`src/rtl/instr_encode_loader_pkg.sv`:
```
// Shared MIPS32 request ops, opcode/funct constants and word builders.
// Loader FSM states; PAD exists only with PAD_NOP_EN.
package instr_encode_loader_pkg;

    typedef enum logic [5:0] {
        OP_NOP = 6'd0, OP_ADD, OP_ADDU, OP_SUB,
        OP_AND, OP_OR, OP_XOR, OP_NOR,
        OP_SLT, OP_SLL, OP_SLLV, OP_JR,
        OP_MOVZ, OP_ROTR, OP_ROTRV, OP_CLZ,
        OP_CLO, OP_ADDI, OP_ADDIU, OP_SLTI,
        OP_ANDI, OP_ORI, OP_XORI, OP_BEQ,
        OP_BNE, OP_BGTZ, OP_LW, OP_SW,
        OP_BLTZ, OP_BGEZ, OP_J, OP_JAL
    } req_op_e;

    localparam logic [5:0] OPC_SPECIAL  = 6'd0;
    localparam logic [5:0] OPC_REGIMM   = 6'd1;
    localparam logic [5:0] OPC_J        = 6'd2;
    localparam logic [5:0] OPC_JAL      = 6'd3;
    localparam logic [5:0] OPC_BEQ      = 6'd4;
    localparam logic [5:0] OPC_BNE      = 6'd5;
    localparam logic [5:0] OPC_BGTZ     = 6'd7;
    localparam logic [5:0] OPC_ADDI     = 6'd8;
    localparam logic [5:0] OPC_ADDIU    = 6'd9;
    localparam logic [5:0] OPC_SLTI     = 6'd10;
    localparam logic [5:0] OPC_ANDI     = 6'd12;
    localparam logic [5:0] OPC_ORI      = 6'd13;
    localparam logic [5:0] OPC_XORI     = 6'd14;
    localparam logic [5:0] OPC_SPECIAL2 = 6'd28;
    localparam logic [5:0] OPC_LW       = 6'd35;
    localparam logic [5:0] OPC_SW       = 6'd43;

    localparam logic [5:0] FN_SLL   = 6'd0;
    localparam logic [5:0] FN_ROTR  = 6'd2;
    localparam logic [5:0] FN_SLLV  = 6'd4;
    localparam logic [5:0] FN_ROTRV = 6'd6;
    localparam logic [5:0] FN_JR    = 6'd8;
    localparam logic [5:0] FN_MOVZ  = 6'd10;
    localparam logic [5:0] FN_ADD   = 6'd32;
    localparam logic [5:0] FN_ADDU  = 6'd33;
    localparam logic [5:0] FN_SUB   = 6'd34;
    localparam logic [5:0] FN_AND   = 6'd36;
    localparam logic [5:0] FN_OR    = 6'd37;
    localparam logic [5:0] FN_XOR   = 6'd38;
    localparam logic [5:0] FN_NOR   = 6'd39;
    localparam logic [5:0] FN_SLT   = 6'd42;
    localparam logic [5:0] FN_CLZ   = 6'd32;
    localparam logic [5:0] FN_CLO   = 6'd33;

    localparam logic [4:0] RT_BLTZ = 5'd0;
    localparam logic [4:0] RT_BGEZ = 5'd1;

    typedef enum logic [1:0] {
        ST_LOAD,
`ifdef PAD_NOP_EN
        ST_PAD,
`endif
        ST_DONE
    } state_e;

    function automatic logic [31:0] rword(
        input logic [5:0] op, input logic [4:0] rs,
        input logic [4:0] rt, input logic [4:0] rd,
        input logic [4:0] sh, input logic [5:0] fn
    );
        return {op, rs, rt, rd, sh, fn};
    endfunction

    function automatic logic [31:0] iword(
        input logic [5:0] op, input logic [4:0] rs,
        input logic [4:0] rt, input logic [15:0] imm
    );
        return {op, rs, rt, imm};
    endfunction

endpackage

```
`src/rtl/instr_word_fifo.sv`:
```
// Synchronous DEPTH x WIDTH FIFO; head word visible on rdata.
// Caller never pushes when full nor pops when empty.
module instr_word_fifo #(
    parameter int DEPTH = 4,
    parameter int WIDTH = 32,
    localparam int AW = $clog2(DEPTH),
    localparam int CW = AW + 1
) (
    input  logic             clk,
    input  logic             rst_n,
    input  logic             push,
    input  logic [WIDTH-1:0] wdata,
    input  logic             pop,
    output logic [WIDTH-1:0] rdata,
    output logic             full,
    output logic             empty,
    output logic [CW-1:0]    count
);

    logic [WIDTH-1:0] mem [DEPTH];
    logic [AW-1:0]    wr_ptr;
    logic [AW-1:0]    rd_ptr;

    always_ff @(posedge clk) begin
        if (push) mem[wr_ptr] <= wdata;
    end

    always_ff @(posedge clk or negedge rst_n) begin
        if (!rst_n) begin
            wr_ptr <= '0;
            rd_ptr <= '0;
            count  <= '0;
        end else begin
            if (push) wr_ptr <= wr_ptr + AW'(1);
            if (pop)  rd_ptr <= rd_ptr + AW'(1);
            unique case ({push, pop})
                2'b10:   count <= count + CW'(1);
                2'b01:   count <= count - CW'(1);
                default: count <= count;
            endcase
        end
    end

    assign rdata = mem[rd_ptr];
    assign full  = (count == CW'(DEPTH));
    assign empty = (count == '0);

endmodule

```
`src/rtl/instr_encode_loader.sv`:
```
// Encodes op requests into MIPS32 words and streams them to instruction memory.
// Optional PAD_NOP_EN appends PAD_COUNT NOP words after the last request.
module instr_encode_loader
    import instr_encode_loader_pkg::*;
#(
    parameter logic [31:0] BASE_ADDR = 32'h0,
    parameter int          DEPTH     = 4,
    parameter int          MAX_WORDS = 256
`ifdef PAD_NOP_EN
    ,
    parameter int          PAD_COUNT = 2
`endif
) (
    input  logic        Clk,
    input  logic        Reset,
    input  logic        Start,
    input  logic        ReqValid,
    output logic        ReqReady,
    input  logic [5:0]  ReqOp,
    input  logic        ReqLast,
    input  logic [4:0]  ReqRs,
    input  logic [4:0]  ReqRt,
    input  logic [4:0]  ReqRd,
    input  logic [4:0]  ReqShamt,
    input  logic [15:0] ReqImm,
    input  logic [25:0] ReqTarget,
    output logic        MemWrEn,
    input  logic        MemReady,
    output logic [31:0] MemAddr,
    output logic [31:0] MemWData,
    output logic [15:0] WordCount,
    output logic        Done,
    output logic        Error
);

    localparam int CW = $clog2(DEPTH) + 1;

    state_e        state;
    logic          last_seen;
    logic [31:0]   accepted;
    logic          ready_q;
    logic [31:0]   enc_word;
    logic          enc_ok;
    logic          fifo_full;
    logic          fifo_empty;
    logic [CW-1:0] fifo_count;
    logic [31:0]   fifo_head;
    logic          accept;
    logic          push;
    logic          pop;
    logic          wr_fire;
    logic          pad_act;
    logic [CW-1:0] cnt_nxt;
    logic          last_nxt;
    logic [31:0]   acc_nxt;
    logic          ready_d;
`ifdef PAD_NOP_EN
    logic [31:0]   pad_cnt;
`endif

    always_comb begin
        enc_word = '0;
        enc_ok   = 1'b1;
        unique case (ReqOp)
            OP_NOP:   enc_word = '0;
            OP_ADD:   enc_word = rword(OPC_SPECIAL, ReqRs, ReqRt, ReqRd, 5'd0, FN_ADD);
            OP_ADDU:  enc_word = rword(OPC_SPECIAL, ReqRs, ReqRt, ReqRd, 5'd0, FN_ADDU);
            OP_SUB:   enc_word = rword(OPC_SPECIAL, ReqRs, ReqRt, ReqRd, 5'd0, FN_SUB);
            OP_AND:   enc_word = rword(OPC_SPECIAL, ReqRs, ReqRt, ReqRd, 5'd0, FN_AND);
            OP_OR:    enc_word = rword(OPC_SPECIAL, ReqRs, ReqRt, ReqRd, 5'd0, FN_OR);
            OP_XOR:   enc_word = rword(OPC_SPECIAL, ReqRs, ReqRt, ReqRd, 5'd0, FN_XOR);
            OP_NOR:   enc_word = rword(OPC_SPECIAL, ReqRs, ReqRt, ReqRd, 5'd0, FN_NOR);
            OP_SLT:   enc_word = rword(OPC_SPECIAL, ReqRs, ReqRt, ReqRd, 5'd0, FN_SLT);
            OP_SLL:   enc_word = rword(OPC_SPECIAL, 5'd0, ReqRt, ReqRd, ReqShamt, FN_SLL);
            OP_SLLV:  enc_word = rword(OPC_SPECIAL, ReqRs, ReqRt, ReqRd, 5'd0, FN_SLLV);
            OP_JR:    enc_word = rword(OPC_SPECIAL, ReqRs, 5'd0, 5'd0, 5'd0, FN_JR);
            OP_MOVZ:  enc_word = rword(OPC_SPECIAL, ReqRs, ReqRt, ReqRd, 5'd0, FN_MOVZ);
            // rotates reuse the shift functs, told apart by rs/shamt bit 0
            OP_ROTR:  enc_word = rword(OPC_SPECIAL, 5'd1, ReqRt, ReqRd, ReqShamt, FN_ROTR);
            OP_ROTRV: enc_word = rword(OPC_SPECIAL, ReqRs, ReqRt, ReqRd, 5'd1, FN_ROTRV);
            OP_CLZ:   enc_word = rword(OPC_SPECIAL2, ReqRs, ReqRt, ReqRd, 5'd0, FN_CLZ);
            OP_CLO:   enc_word = rword(OPC_SPECIAL2, ReqRs, ReqRt, ReqRd, 5'd0, FN_CLO);
            OP_ADDI:  enc_word = iword(OPC_ADDI, ReqRs, ReqRt, ReqImm);
            OP_ADDIU: enc_word = iword(OPC_ADDIU, ReqRs, ReqRt, ReqImm);
            OP_SLTI:  enc_word = iword(OPC_SLTI, ReqRs, ReqRt, ReqImm);
            OP_ANDI:  enc_word = iword(OPC_ANDI, ReqRs, ReqRt, ReqImm);
            OP_ORI:   enc_word = iword(OPC_ORI, ReqRs, ReqRt, ReqImm);
            OP_XORI:  enc_word = iword(OPC_XORI, ReqRs, ReqRt, ReqImm);
            OP_BEQ:   enc_word = iword(OPC_BEQ, ReqRs, ReqRt, ReqImm);
            OP_BNE:   enc_word = iword(OPC_BNE, ReqRs, ReqRt, ReqImm);
            OP_BGTZ:  enc_word = iword(OPC_BGTZ, ReqRs, 5'd0, ReqImm);
            OP_LW:    enc_word = iword(OPC_LW, ReqRs, ReqRt, ReqImm);
            OP_SW:    enc_word = iword(OPC_SW, ReqRs, ReqRt, ReqImm);
            OP_BLTZ:  enc_word = iword(OPC_REGIMM, ReqRs, RT_BLTZ, ReqImm);
            OP_BGEZ:  enc_word = iword(OPC_REGIMM, ReqRs, RT_BGEZ, ReqImm);
            OP_J:     enc_word = {OPC_J, ReqTarget};
            OP_JAL:   enc_word = {OPC_JAL, ReqTarget};
            default:  enc_ok = 1'b0;
        endcase
    end

    instr_word_fifo #(
        .DEPTH (DEPTH),
        .WIDTH (32)
    ) u_fifo (
        .clk   (Clk),
        .rst_n (Reset),
        .push  (push),
        .wdata (enc_word),
        .pop   (pop),
        .rdata (fifo_head),
        .full  (fifo_full),
        .empty (fifo_empty),
        .count (fifo_count)
    );

`ifdef PAD_NOP_EN
    assign pad_act = (state == ST_PAD);
`else
    assign pad_act = 1'b0;
`endif

    assign ReqReady = ready_q;
    assign accept   = ReqValid & ready_q;
    assign push     = accept & enc_ok & ~fifo_full;
    assign MemWrEn  = ~fifo_empty | pad_act;
    assign MemWData = fifo_empty ? 32'h0 : fifo_head;
    assign wr_fire  = MemWrEn & MemReady;
    assign pop      = wr_fire & ~fifo_empty;
    assign Done     = (state == ST_DONE);

    // ReqReady is registered, so it is computed from next-cycle values
    always_comb begin
        cnt_nxt  = fifo_count + CW'(push) - CW'(pop);
        last_nxt = last_seen | (accept & ReqLast);
        acc_nxt  = accepted + 32'(accept);
        ready_d  = ((state == ST_LOAD) & ~last_nxt
                    & (acc_nxt < 32'(MAX_WORDS))
                    & (32'(cnt_nxt) < DEPTH))
                 | ((state == ST_DONE) & Start);
    end

    always_ff @(posedge Clk or negedge Reset) begin
        if (!Reset) begin
            state     <= ST_LOAD;
            last_seen <= 1'b0;
            accepted  <= '0;
            ready_q   <= 1'b0;
            MemAddr   <= BASE_ADDR;
            WordCount <= '0;
            Error     <= 1'b0;
`ifdef PAD_NOP_EN
            pad_cnt   <= '0;
`endif
        end else begin
            ready_q <= ready_d;
            if (wr_fire) begin
                MemAddr <= MemAddr + 32'd4;
                if (WordCount != 16'hFFFF) WordCount <= WordCount + 16'd1;
            end
            if (accept && !enc_ok) Error <= 1'b1;
            if (state == ST_LOAD && ReqValid && !last_seen
                && accepted == 32'(MAX_WORDS)) Error <= 1'b1;
            unique case (state)
                ST_LOAD: begin
                    accepted  <= acc_nxt;
                    last_seen <= last_nxt;
                    if (last_seen && fifo_empty) begin
`ifdef PAD_NOP_EN
                        pad_cnt <= '0;
                        state   <= (PAD_COUNT > 0) ? ST_PAD : ST_DONE;
`else
                        state <= ST_DONE;
`endif
                    end
                end
`ifdef PAD_NOP_EN
                ST_PAD: begin
                    if (wr_fire) begin
                        pad_cnt <= pad_cnt + 32'd1;
                        if (pad_cnt == 32'(PAD_COUNT - 1)) state <= ST_DONE;
                    end
                end
`endif
                ST_DONE: begin
                    if (Start) begin
                        state     <= ST_LOAD;
                        last_seen <= 1'b0;
                        accepted  <= '0;
                        MemAddr   <= BASE_ADDR;
                        WordCount <= '0;
                    end
                end
                default: state <= ST_LOAD;
            endcase
        end
    end

endmodule

```
`config.mk`:
```
export PLATFORM = asap7
export DESIGN_NAME = instr_encode_loader
export DESIGN_NICKNAME = d
export VERILOG_FILES = /design/src/rtl/instr_encode_loader_pkg.sv /design/src/rtl/instr_word_fifo.sv /design/src/rtl/instr_encode_loader.sv
export SDC_FILE = /design/constraint.sdc
export NUM_CORES = 1
export LEC_CHECK = 0
export ABC_CLOCK_PERIOD_IN_PS = 1450
export BUFFER_PORTS_ARGS = -buffer_cell BUFx4_ASAP7_75t_R
export CAP_MARGIN = 20
export CORE_MARGIN = 0.5
export CORE_UTILIZATION = 64
export CORNER = WC
export DETAILED_ROUTE_END_ITERATION = 10
export PLACE_DENSITY = 0.84
export SETUP_SLACK_MARGIN = 20.0
export SLEW_MARGIN = 20
export SYNTH_ARGS = -nofsm -noshare
export SYNTH_HDL_FRONTEND = slang
export SYNTH_SLANG_ARGS = --single-unit
export TNS_END_PERCENT = 5
```
`constraint.sdc`:
```
# times in ps, capacitances in fF
create_clock -name Clk -period 1450 [get_ports Clk]
set_clock_uncertainty 15 [all_clocks]
set_input_delay 435 -clock Clk [delete_from_list [all_inputs] [get_ports Clk]]
set_output_delay 435 -clock Clk [all_outputs]
set_load 0.5 [all_outputs]
```
==> flow_summary.ini, run 1 <==
[flow_run]
cap_violations = 0

[drt]
drtIter0Drc = 328
drt_first_pass_iters = 4
drt-total-wl_um = 3350
route.m3.wl_um = 1670
via_per_inst = 7.58
ant_nets = 0
via_count = 12500
m2Wirelength_um = 1220
m4_length_um = 371
wl_per_cell_um = 2.02
drc = 0

[finish]
drive_above_1_share_pct = 36.7
fin_util_pct = 74.2
fillCellCount = 1414
syn_to_final_growth_pct = 14.1
multi_input_area_um2 = 87.0
layout_commonest_cell = NAND2x1
seq_area_um2 = 71.1
nNetsFinal = 1588
antennaDiodeCount = 0
final_cell_mix = NAND2x1, OA21x2, BUFx4

[clock_tree]
clock-sinks = 217
cts.path.max_buffers = 3
clock_latency_ps = 142
cts_setup_buffers = 0
htreeDepth = 1
root_buffer = BUFx4
cts_made_buffers = 26
postCtsHoldBufs = 0
path_clk_slew_ps = 23
cts_tree = built
cts_resized = 0

[power]
cellPowerDensity_mw_per_mm2 = 3710
peakVddDrop_uv = 2770
switching_share_pct = 30.7
combPwrFrac_pct = 45.2
switchingPower_w = 0.000224
p_int_w = 0.000502
p_seq_share_pct = 39.4
clockPowerShare_pct = 15.4
leakage_nw = 2250

[die]
io_pins = 158
start_util_pct = 65.1
dieArea_um2 = 302
core_area_um2 = 264
fp.dieH_um = 17.4
die_w_um = 17.4
rows = 60

[logic_synthesis]
syn_area_um2 = 172
yosysUniqueCellTypes = 33
synth_top_area_share_pct = 21.7
yosysTopAreaCell = DFFHQNx1
syn_inst = 1325
avgSynthCellArea_um2 = 0.130
synth_ff_type = DFFHQNx1
yosys_warnings = 1
ys_seq_area_share_pct = 41.3
ys_top_cells_by_area = DFFHQNx1, DFFASRHQNx1, NAND2x1
ys_ff_latch = 217
async_flop_share_pct = 41.0

[worst_setup_path]
rr_worst_depth = 8
critical_path_class = reg2out
r2r_start = state[0]
cp_max_fo = 34
reg2reg_to = accepted[7]
critPathCaptureType = output pin
cp_data_required_time_ps = 1000
r2r_setup_slack_ps = 718
critPathArrivalTime_ps = 703
cp-start-kind = register

[grt]
grt_pass1_vias = 11200
grtUsageTotal_pct = 13.1
grt_pass1_wl_um = 5320
grt_overflow = 0
grt_max_degree = 69

[timing]
finalCriticalPeriod_ps = 1153
setup_viol = 0
tns_ps = 0
slew_viol_final = 0
grt_setup_unrepaired = false
slew_headroom_pct = 26.9
hold_violations = 0
tightest_slew_ps = 234
finalCritPeriodShare_pct = 79.5
fmax_mhz = 867

[worst_hold_path]
holdPathStages = 2
hold_class = reg2reg
hold_start = u_fifo.mem[3][18]
whs_endpoint = u_fifo.mem[3][18]

[placement]
io_buffers = 155
place_congestion = 0.554
dpl.hpwl_um = 2220

[run_status]
status = finished, final reports clean
[synthesized netlist by cell type, types with 32 or more instances]
library cell,n
OR4x1,32
DFFHQNx1,128
NAND2x1,214
OA211x2,72
OAI21x1,38
BUFx2,95
OR3x1,60
DFFASRHQNx1,89
AND3x1,50
AO21x1,34
OA21x2,179
INVx1,155
[worst max path at each step]
stage                     start           end  slack, ps
2_1_floorplan          MemReady   MemAddr[25]        540
3_3_place_gp   u_fifo.rd_ptr[0]  MemWData[30]        457
3_5_place_dp   u_fifo.rd_ptr[0]  MemWData[30]        454
4_1_cts        u_fifo.rd_ptr[0]  MemWData[30]        301
5_1_grt        u_fifo.rd_ptr[0]  MemWData[29]        273
6_report       u_fifo.rd_ptr[0]  MemWData[29]        297
[power by group through the flow]
stage	registers, W	logic (W)	clock network [W]
final	0.000287	0.000329	0.000112
after global routing	0.000291	0.000345	0.000117
after CTS	0.000286	0.000329	0.000112
after detailed placement	0.000290	0.000328	0
after global placement	0.000289	0.000325	0
after floorplan	0.000278	0.000258	0
[worst max-delay path, stage by stage, from the launching register on]
cell	delay, ps
DFFASRHQNx1	80
BUFx2	102
INVx1	126
BUFx2	89
OA211x2	77
OA21x2	38
BUFx4	39
[cells by family after synthesis]
kind of cell	Yosys count	synth area share (%)
AND/OR/NAND/NOR	449	23.5
AO/OA/AOI/OAI	367	23.4
buffers and inverters	251	8.02
flip-flops	217	41.3
XOR/XNOR	39	3.67
other	2	0.0509
[through the flow]
| stage | std cells | area [um^2] | setup slack (ps) | total power (W) | hold slack (ps) |
|---|---|---|---|---|---|
| floorplan | 1414 | 176 | 540 | 0.000536 | 79.2 |
| global placement | 1604 | 189 | 457 | 0.000613 | 82.1 |
| detailed placement | 1604 | 189 | 454 | 0.000618 | 81.9 |
| CTS | 1651 | 196 | 301 | 0.000728 | 83.0 |
| global route | 1653 | 196 | 273 | 0.000753 | 84.3 |
| finish | 1653 | 196 | 297 | 0.000728 | 82.8 |
[area by class of cell]
| class | instances | share of cell area, % |
|---|---|---|
| multi-input cells | 855 | 44.4 |
| flip-flops and latches | 217 | 36.2 |
| repair buffers | 168 | 8.80 |
| inverters | 155 | 3.47 |
| clock buffers | 45 | 3.28 |
| tie cells | 91 | 2.03 |
| well taps | 120 | 1.78 |
| clock inverters | 2 | 0.0446 |
[flip-flops by register name, indices dropped and copies added (netlist names)]
name           count
ReqReady           1
accepted          32
u_fifo.mem       128
last_seen          1
u_fifo.rd_ptr      2
u_fifo.count       3
WordCount         16
state              1
u_fifo.wr_ptr      2
Error              1
MemAddr           30
[metal layers]
metal / vias up / global-route usage [%] / part of all wire, %
M4: 126 / 2.51 / 11
M3: 821 / 26.8 / 50
M5: 0 / 2.72 / 2.7
M6: 0 / 0 / 0
M2: 6792 / 32.2 / 36
M7: - / 0 / 0
M1: 4783 / - / -
Note: power is estimated with default switching activity, not from simulation.
==> run 2: changes to the inputs <==
--- a/config.mk
+++ b/config.mk
@@ -5,14 +5,15 @@
 export SDC_FILE = /design/constraint.sdc
 export NUM_CORES = 1
 export LEC_CHECK = 0
-export ABC_CLOCK_PERIOD_IN_PS = 1450
+export ABC_AREA = 1
+export ABC_CLOCK_PERIOD_IN_PS = 938
 export BUFFER_PORTS_ARGS = -buffer_cell BUFx4_ASAP7_75t_R
 export CAP_MARGIN = 20
 export CORE_MARGIN = 0.5
-export CORE_UTILIZATION = 64
+export CORE_UTILIZATION = 54
 export CORNER = WC
 export DETAILED_ROUTE_END_ITERATION = 10
-export PLACE_DENSITY = 0.84
+export PLACE_DENSITY = 0.75
 export SETUP_SLACK_MARGIN = 20.0
 export SLEW_MARGIN = 20
 export SYNTH_ARGS = -nofsm -noshare
==> constraint.sdc (replaced) <==
# times in ps, capacitances in fF
create_clock -name Clk -period 938 [get_ports Clk]
set_clock_uncertainty 15 [all_clocks]
set_input_delay 281.4 -clock Clk [delete_from_list [all_inputs] [get_ports Clk]]
set_output_delay 281.4 -clock Clk [all_outputs]
set_load 0.5 [all_outputs]
==> run 2 against run 1 <==
  * Final area increased by 4.9%
  * Synthesized cell count is 2.4% higher
  * Combinational power grew 39%
  * Clock power grew 61%
  * Die area grew 21%
  * Via count up 2.1%
  * Global-route usage fell by 0.52 points
  * Non-clock buffer count up 11
  * Register-to-register slack got worse by 380 ps
  * Core utilization decreased by 11 points
  * Worst setup slack got worse by 200 ps
  * Wire length is 14% higher
  * Highest routed layer unchanged
==> flow_summary.ini, run 2 <==
[timing]
fmax_mhz = 1180
finalCriticalPeriod_ps = 844
grt_setup_unrepaired = false
slew_viol_final = 0
tns_ps = 0
finalCritPeriodShare_pct = 90.0
tightest_slew_ps = 241
setup_viol = 0
hold_violations = 0
slew_headroom_pct = 24.6

[worst_hold_path]
hold_class = reg2reg
holdPathStages = 1

[clock_tree]
cts_made_buffers = 27
cts.path.max_buffers = 3
cts_tree = built
htreeDepth = 1
path_clk_slew_ps = 23
clock-sinks = 217
root_buffer = BUFx4
clock_latency_ps = 142
cts_setup_buffers = 0

[logic_synthesis]
post_synth_most_frequent_cells = AO21x1, NOR2x1, AOI21x1
ys_seq_area_share_pct = 40.0
syn_area_um2 = 178
yosysUniqueCellTypes = 41
synth_top_area_share_pct = 21.0
yosysTopAreaCell = DFFHQNx1
syn_inst = 1357
avgSynthCellArea_um2 = 0.131
ys_top_cells_by_area = DFFHQNx1, DFFASRHQNx1, AO21x1
async_flop_share_pct = 41.0
yosys_warnings = 1
synth_ff_type = DFFHQNx1
yosysMostFrequentCell = AO21x1
ys_ff_latch = 217

[grt]
grt_max_degree = 66
grt_overflow = 0
grt_pass1_wl_um = 5980
grt_pass1_vias = 11900
grtUsageTotal_pct = 12.6

[die]
dieArea_um2 = 366
rows = 67
fp.dieH_um = 19.1
io_pins = 158
core_area_um2 = 327
die_w_um = 19.1
start_util_pct = 54.3

[worst_setup_path]
cp-start-kind = register
critPathCaptureType = output pin
rr_worst_depth = 9
critPathArrivalTime_ps = 548
cp_max_fo = 14
cp_data_required_time_ps = 642
critical_path_class = reg2out

[drt]
route.m3.wl_um = 1890
drc = 0
drtIter0Drc = 350
drt_first_pass_iters = 4
via_per_inst = 7.41
ant_nets = 0
highest-signal-layer = M5
drt-total-wl_um = 3810
wl_per_cell_um = 2.21
m4_length_um = 432
m2Wirelength_um = 1400
via_count = 12800

[power]
leakage_nw = 2410
peakVddDrop_uv = 2080
cellPowerDensity_mw_per_mm2 = 4920

[finish]
drive_above_1_share_pct = 25.9
layout_commonest_cell = AO21x1
top_regs = u_fifo.mem (128), accepted (32), MemAddr (30)
top_register = u_fifo.mem
fin_util_pct = 62.9
largest_reg_flops = 128
nNetsFinal = 1648
syn_to_final_growth_pct = 15.9
antennaDiodeCount = 0
final_cell_mix = AO21x1, BUFx4, NOR2x1

[placement]
dpl.hpwl_um = 2600
io_buffers = 155
place_congestion = 0.577

[run_status]
status = finished, final reports clean

[flow_run]
cap_violations = 0
[run 2: kinds of logic after synthesis]
group,after synthesis,synth area share [%]
flip-flops,217,40.0
other,2,0.0493
XOR/XNOR,32,2.90
AO/OA/AOI/OAI,442,26.1
AND/OR/NAND/NOR,460,24.5
buffers and inverters,204,6.44
[run 2: path summary, 6_finish.rpt]
check / from / endpoint / slack [ps]
worst max-delay path: u_fifo.count[0] / MemWData[13] / 94
worst min-delay path: WordCount[2] / WordCount[2] / 79
worst max register to register: u_fifo.count[0] / MemAddr[26] / 343
worst min register to register: WordCount[2] / WordCount[2] / 79
max in group asynchronous: Reset / accepted[17] / 560
min in group asynchronous: Reset / MemAddr[29] / 159
[run 2: worst max-delay path: stages (launching register included)]
cell	delay (ps)
DFFASRHQNx1	142
NAND2x2	36
NOR2x2	59
BUFx3	82
AOI21x1	31
BUFx4	45
[run 2: timing repair]
item,in CTS,in global routing
hold buffers,0,0
gates resized for setup,0,1
endpoints found under the setup margin,0,2
[run 2: final cells by class]
type	instances	area (um^2)
clock buffer	44	6.62
clock inverter	3	0.190
fill	1729	121
inverter	124	5.51
multi-input combinational	934	95.1
sequential	217	71.1
tap	134	3.91
tie	91	3.98
timing repair buffer	179	19.5
[run 2: metrics by stage]
stage | power, W | std cells | hold WS, ps | area, um^2 | setup slack [ps]
after floorplan | 0.000713 | 1446 | 74.1 | 181 | 267
after global placement | 0.000827 | 1667 | 78.6 | 196 | 191
after detailed placement | 0.000833 | 1671 | 78.7 | 197 | 188
after CTS | 0.00101 | 1718 | 79.1 | 204 | 42.1
after global routing | 0.00105 | 1726 | 82.8 | 206 | 66.5
final | 0.00101 | 1726 | 78.8 | 206 | 93.6
[run 2: routing by layer]
layer  global-route usage [%]  up-vias
M4                       3.14      124
M2                       29.9     6993
M6                          0        0
M5                       2.09        0
M1                          -     4889
M7                          0        -
M3                       26.2      780
[run 2: power breakdown]
part           switching (W)  internal (W)  total, W
Clock              0.0000758      0.000104  0.000180
Sequential         0.0000569      0.000318  0.000376
Combinational       0.000198      0.000257  0.000457
==> run 3: changes to the inputs <==
--- a/config.mk
+++ b/config.mk
@@ -9,12 +9,10 @@
 export ABC_CLOCK_PERIOD_IN_PS = 938
 export BUFFER_PORTS_ARGS = -buffer_cell BUFx4_ASAP7_75t_R
 export CAP_MARGIN = 20
-export CORE_MARGIN = 0.5
 export CORE_UTILIZATION = 54
 export CORNER = WC
 export DETAILED_ROUTE_END_ITERATION = 10
 export PLACE_DENSITY = 0.75
-export SETUP_SLACK_MARGIN = 20.0
 export SLEW_MARGIN = 20
 export SYNTH_ARGS = -nofsm -noshare
 export SYNTH_HDL_FRONTEND = slang
==> run 3 against run 2 <==
  * Register-to-register slack better by 6 ps
  * Global-route usage down 1.2 points
  * Via count up 1.2%
  * Critical path depth up 2
  * Worst setup slack worse by 23 ps
  * Combinational power up 2%
  * Core utilization up 1.6 points
  * Clock power up 4%
  * Sequential power about the same
  * Sequential share of layout area down 0.32 points
  * Maximum frequency down 2.7%
  * First-iteration DRC count down 4.6%
  * Highest routed layer unchanged
==> flow_summary.ini, run 3 (same netlist as run 2, synthesis figures left out) <==
[clock_tree]
clock-sinks = 217
cts_resized = 0
cts_made_buffers = 27
postCtsHoldBufs = 0
path_clk_slew_ps = 24
root_buffer = BUFx4
clock_latency_ps = 147
htreeDepth = 1
cts_setup_buffers = 0
cts.path.max_buffers = 3
cts_tree = built

[worst_setup_path]
rr_worst_depth = 9
cp_data_required_time_ps = 642
critPathCaptureType = output pin
cp-start-kind = register
r2r_start = u_fifo.count[0]
critPathArrivalTime_ps = 571
reg2reg_to = MemAddr[26]
critPathLaunch = u_fifo.count[0]
crit_path_end = MemWData[13]
r2r_setup_slack_ps = 349
critical_path_class = reg2out
cp_max_fo = 10

[die]
fp.dieH_um = 20.1
dieArea_um2 = 405
core_area_um2 = 322
rows = 66
die_w_um = 20.1
io_pins = 158
start_util_pct = 55.1

[drt]
drt_first_pass_iters = 4
via_per_inst = 7.45
drt-total-wl_um = 3870
wl_per_cell_um = 2.23
drc = 0
ant_nets = 0
via_count = 12900
drtIter0Drc = 334

[finish]
top_regs = u_fifo.mem (128), accepted (32), MemAddr (30)
fin_util_pct = 64.5
nNetsFinal = 1658
multi_input_area_um2 = 95.0
layout_commonest_cell = AO21x1
largest_reg_flops = 128
antennaDiodeCount = 0
stdcell_area_um2 = 208
fillCellCount = 1781
drive_above_1_share_pct = 26.4
seq_area_um2 = 71.1
top_register = u_fifo.mem
final_cell_mix = AO21x1, BUFx4, NOR2x1
syn_to_final_growth_pct = 17.0

[grt]
grtUsageTotal_pct = 11.4
grt_max_degree = 66
grt_pass1_vias = 11900
grt_pass1_wl_um = 6060
grt_overflow = 0

[timing]
grt_setup_unrepaired = false
slew_headroom_pct = 24.6
finalCriticalPeriod_ps = 867
finalCritPeriodShare_pct = 92.5
slew_viol_final = 0
hold_violations = 0
setup_viol = 0
tightest_slew_ps = 241
fmax_mhz = 1150
worst_hold_slack_ps = 79.1
tns_ps = 0

[power]
power_w = 0.00103
leakage_nw = 2460
cellPowerDensity_mw_per_mm2 = 4940
peakVddDrop_uv = 1840

[placement]
dpl.hpwl_um = 2660
place_congestion = 0.588
dpl-instance-area_um2 = 197
io_buffers = 155

[flow_run]
cap_violations = 0

[run_status]
status = finished, final reports clean

[worst_hold_path]
hold_class = reg2reg
-- run 3: layout make-up --
class | count | area share [%]
Multi-Input combinational cell | 934 | 45.7
Sequential cell | 217 | 34.2
Timing Repair Buffer | 189 | 10.2
Clock buffer | 44 | 3.26
Inverter | 124 | 2.65
Tie cell | 91 | 1.92
Tap cell | 132 | 1.85
Clock inverter | 6 | 0.196
-- run 3: where the power goes --
part           leakage (nW)  internal [W]  switching [W]
Clock                   130      0.000107      0.0000794
Combinational          1730      0.000264       0.000199
Sequential              604      0.000318      0.0000571
-- run 3: worst max-delay path, stage by stage, from the launching register on --
cell,delay [ps]
DFFASRHQNx1,144
NAND2x2,39
NOR2x1,27
BUFx3,51
BUFx10,52
BUFx10,46
AOI21x1,23
BUFx4,38
-- run 3: metal layers --
metal  up-vias  GRT usage, %  wire length, um
M1        4912             -                -
M2        7086          27.2             1470
M3         812          23.0             1850
M4         129          2.97              435
M5           0          2.24              118
M6           0             0                0
M7           -             0                0
-- run 3: worst min path at each step --
| stage | startpoint | slack, ps | cells after the start | endpoint |
|---|---|---|---|---|
| after floorplan | WordCount[2] | 74 | 1 | WordCount[2] |
| after global placement | u_fifo.mem[1][27] | 80 | 2 | u_fifo.mem[1][27] |
| after detailed placement | WordCount[2] | 79 | 1 | WordCount[2] |
| after CTS | WordCount[2] | 80 | 1 | WordCount[2] |
| after global routing | u_fifo.mem[3][24] | 83 | 2 | u_fifo.mem[3][24] |
| final | WordCount[2] | 79 | 1 | WordCount[2] |
-- run 3: through the flow --
step / std cells / setup WS [ps]
2_1_floorplan: 1446 / 267
3_3_place_gp: 1666 / 193
3_5_place_dp: 1670 / 185
4_1_cts: 1720 / 48.9
5_1_grt: 1737 / 43.0
6_report: 1737 / 70.6
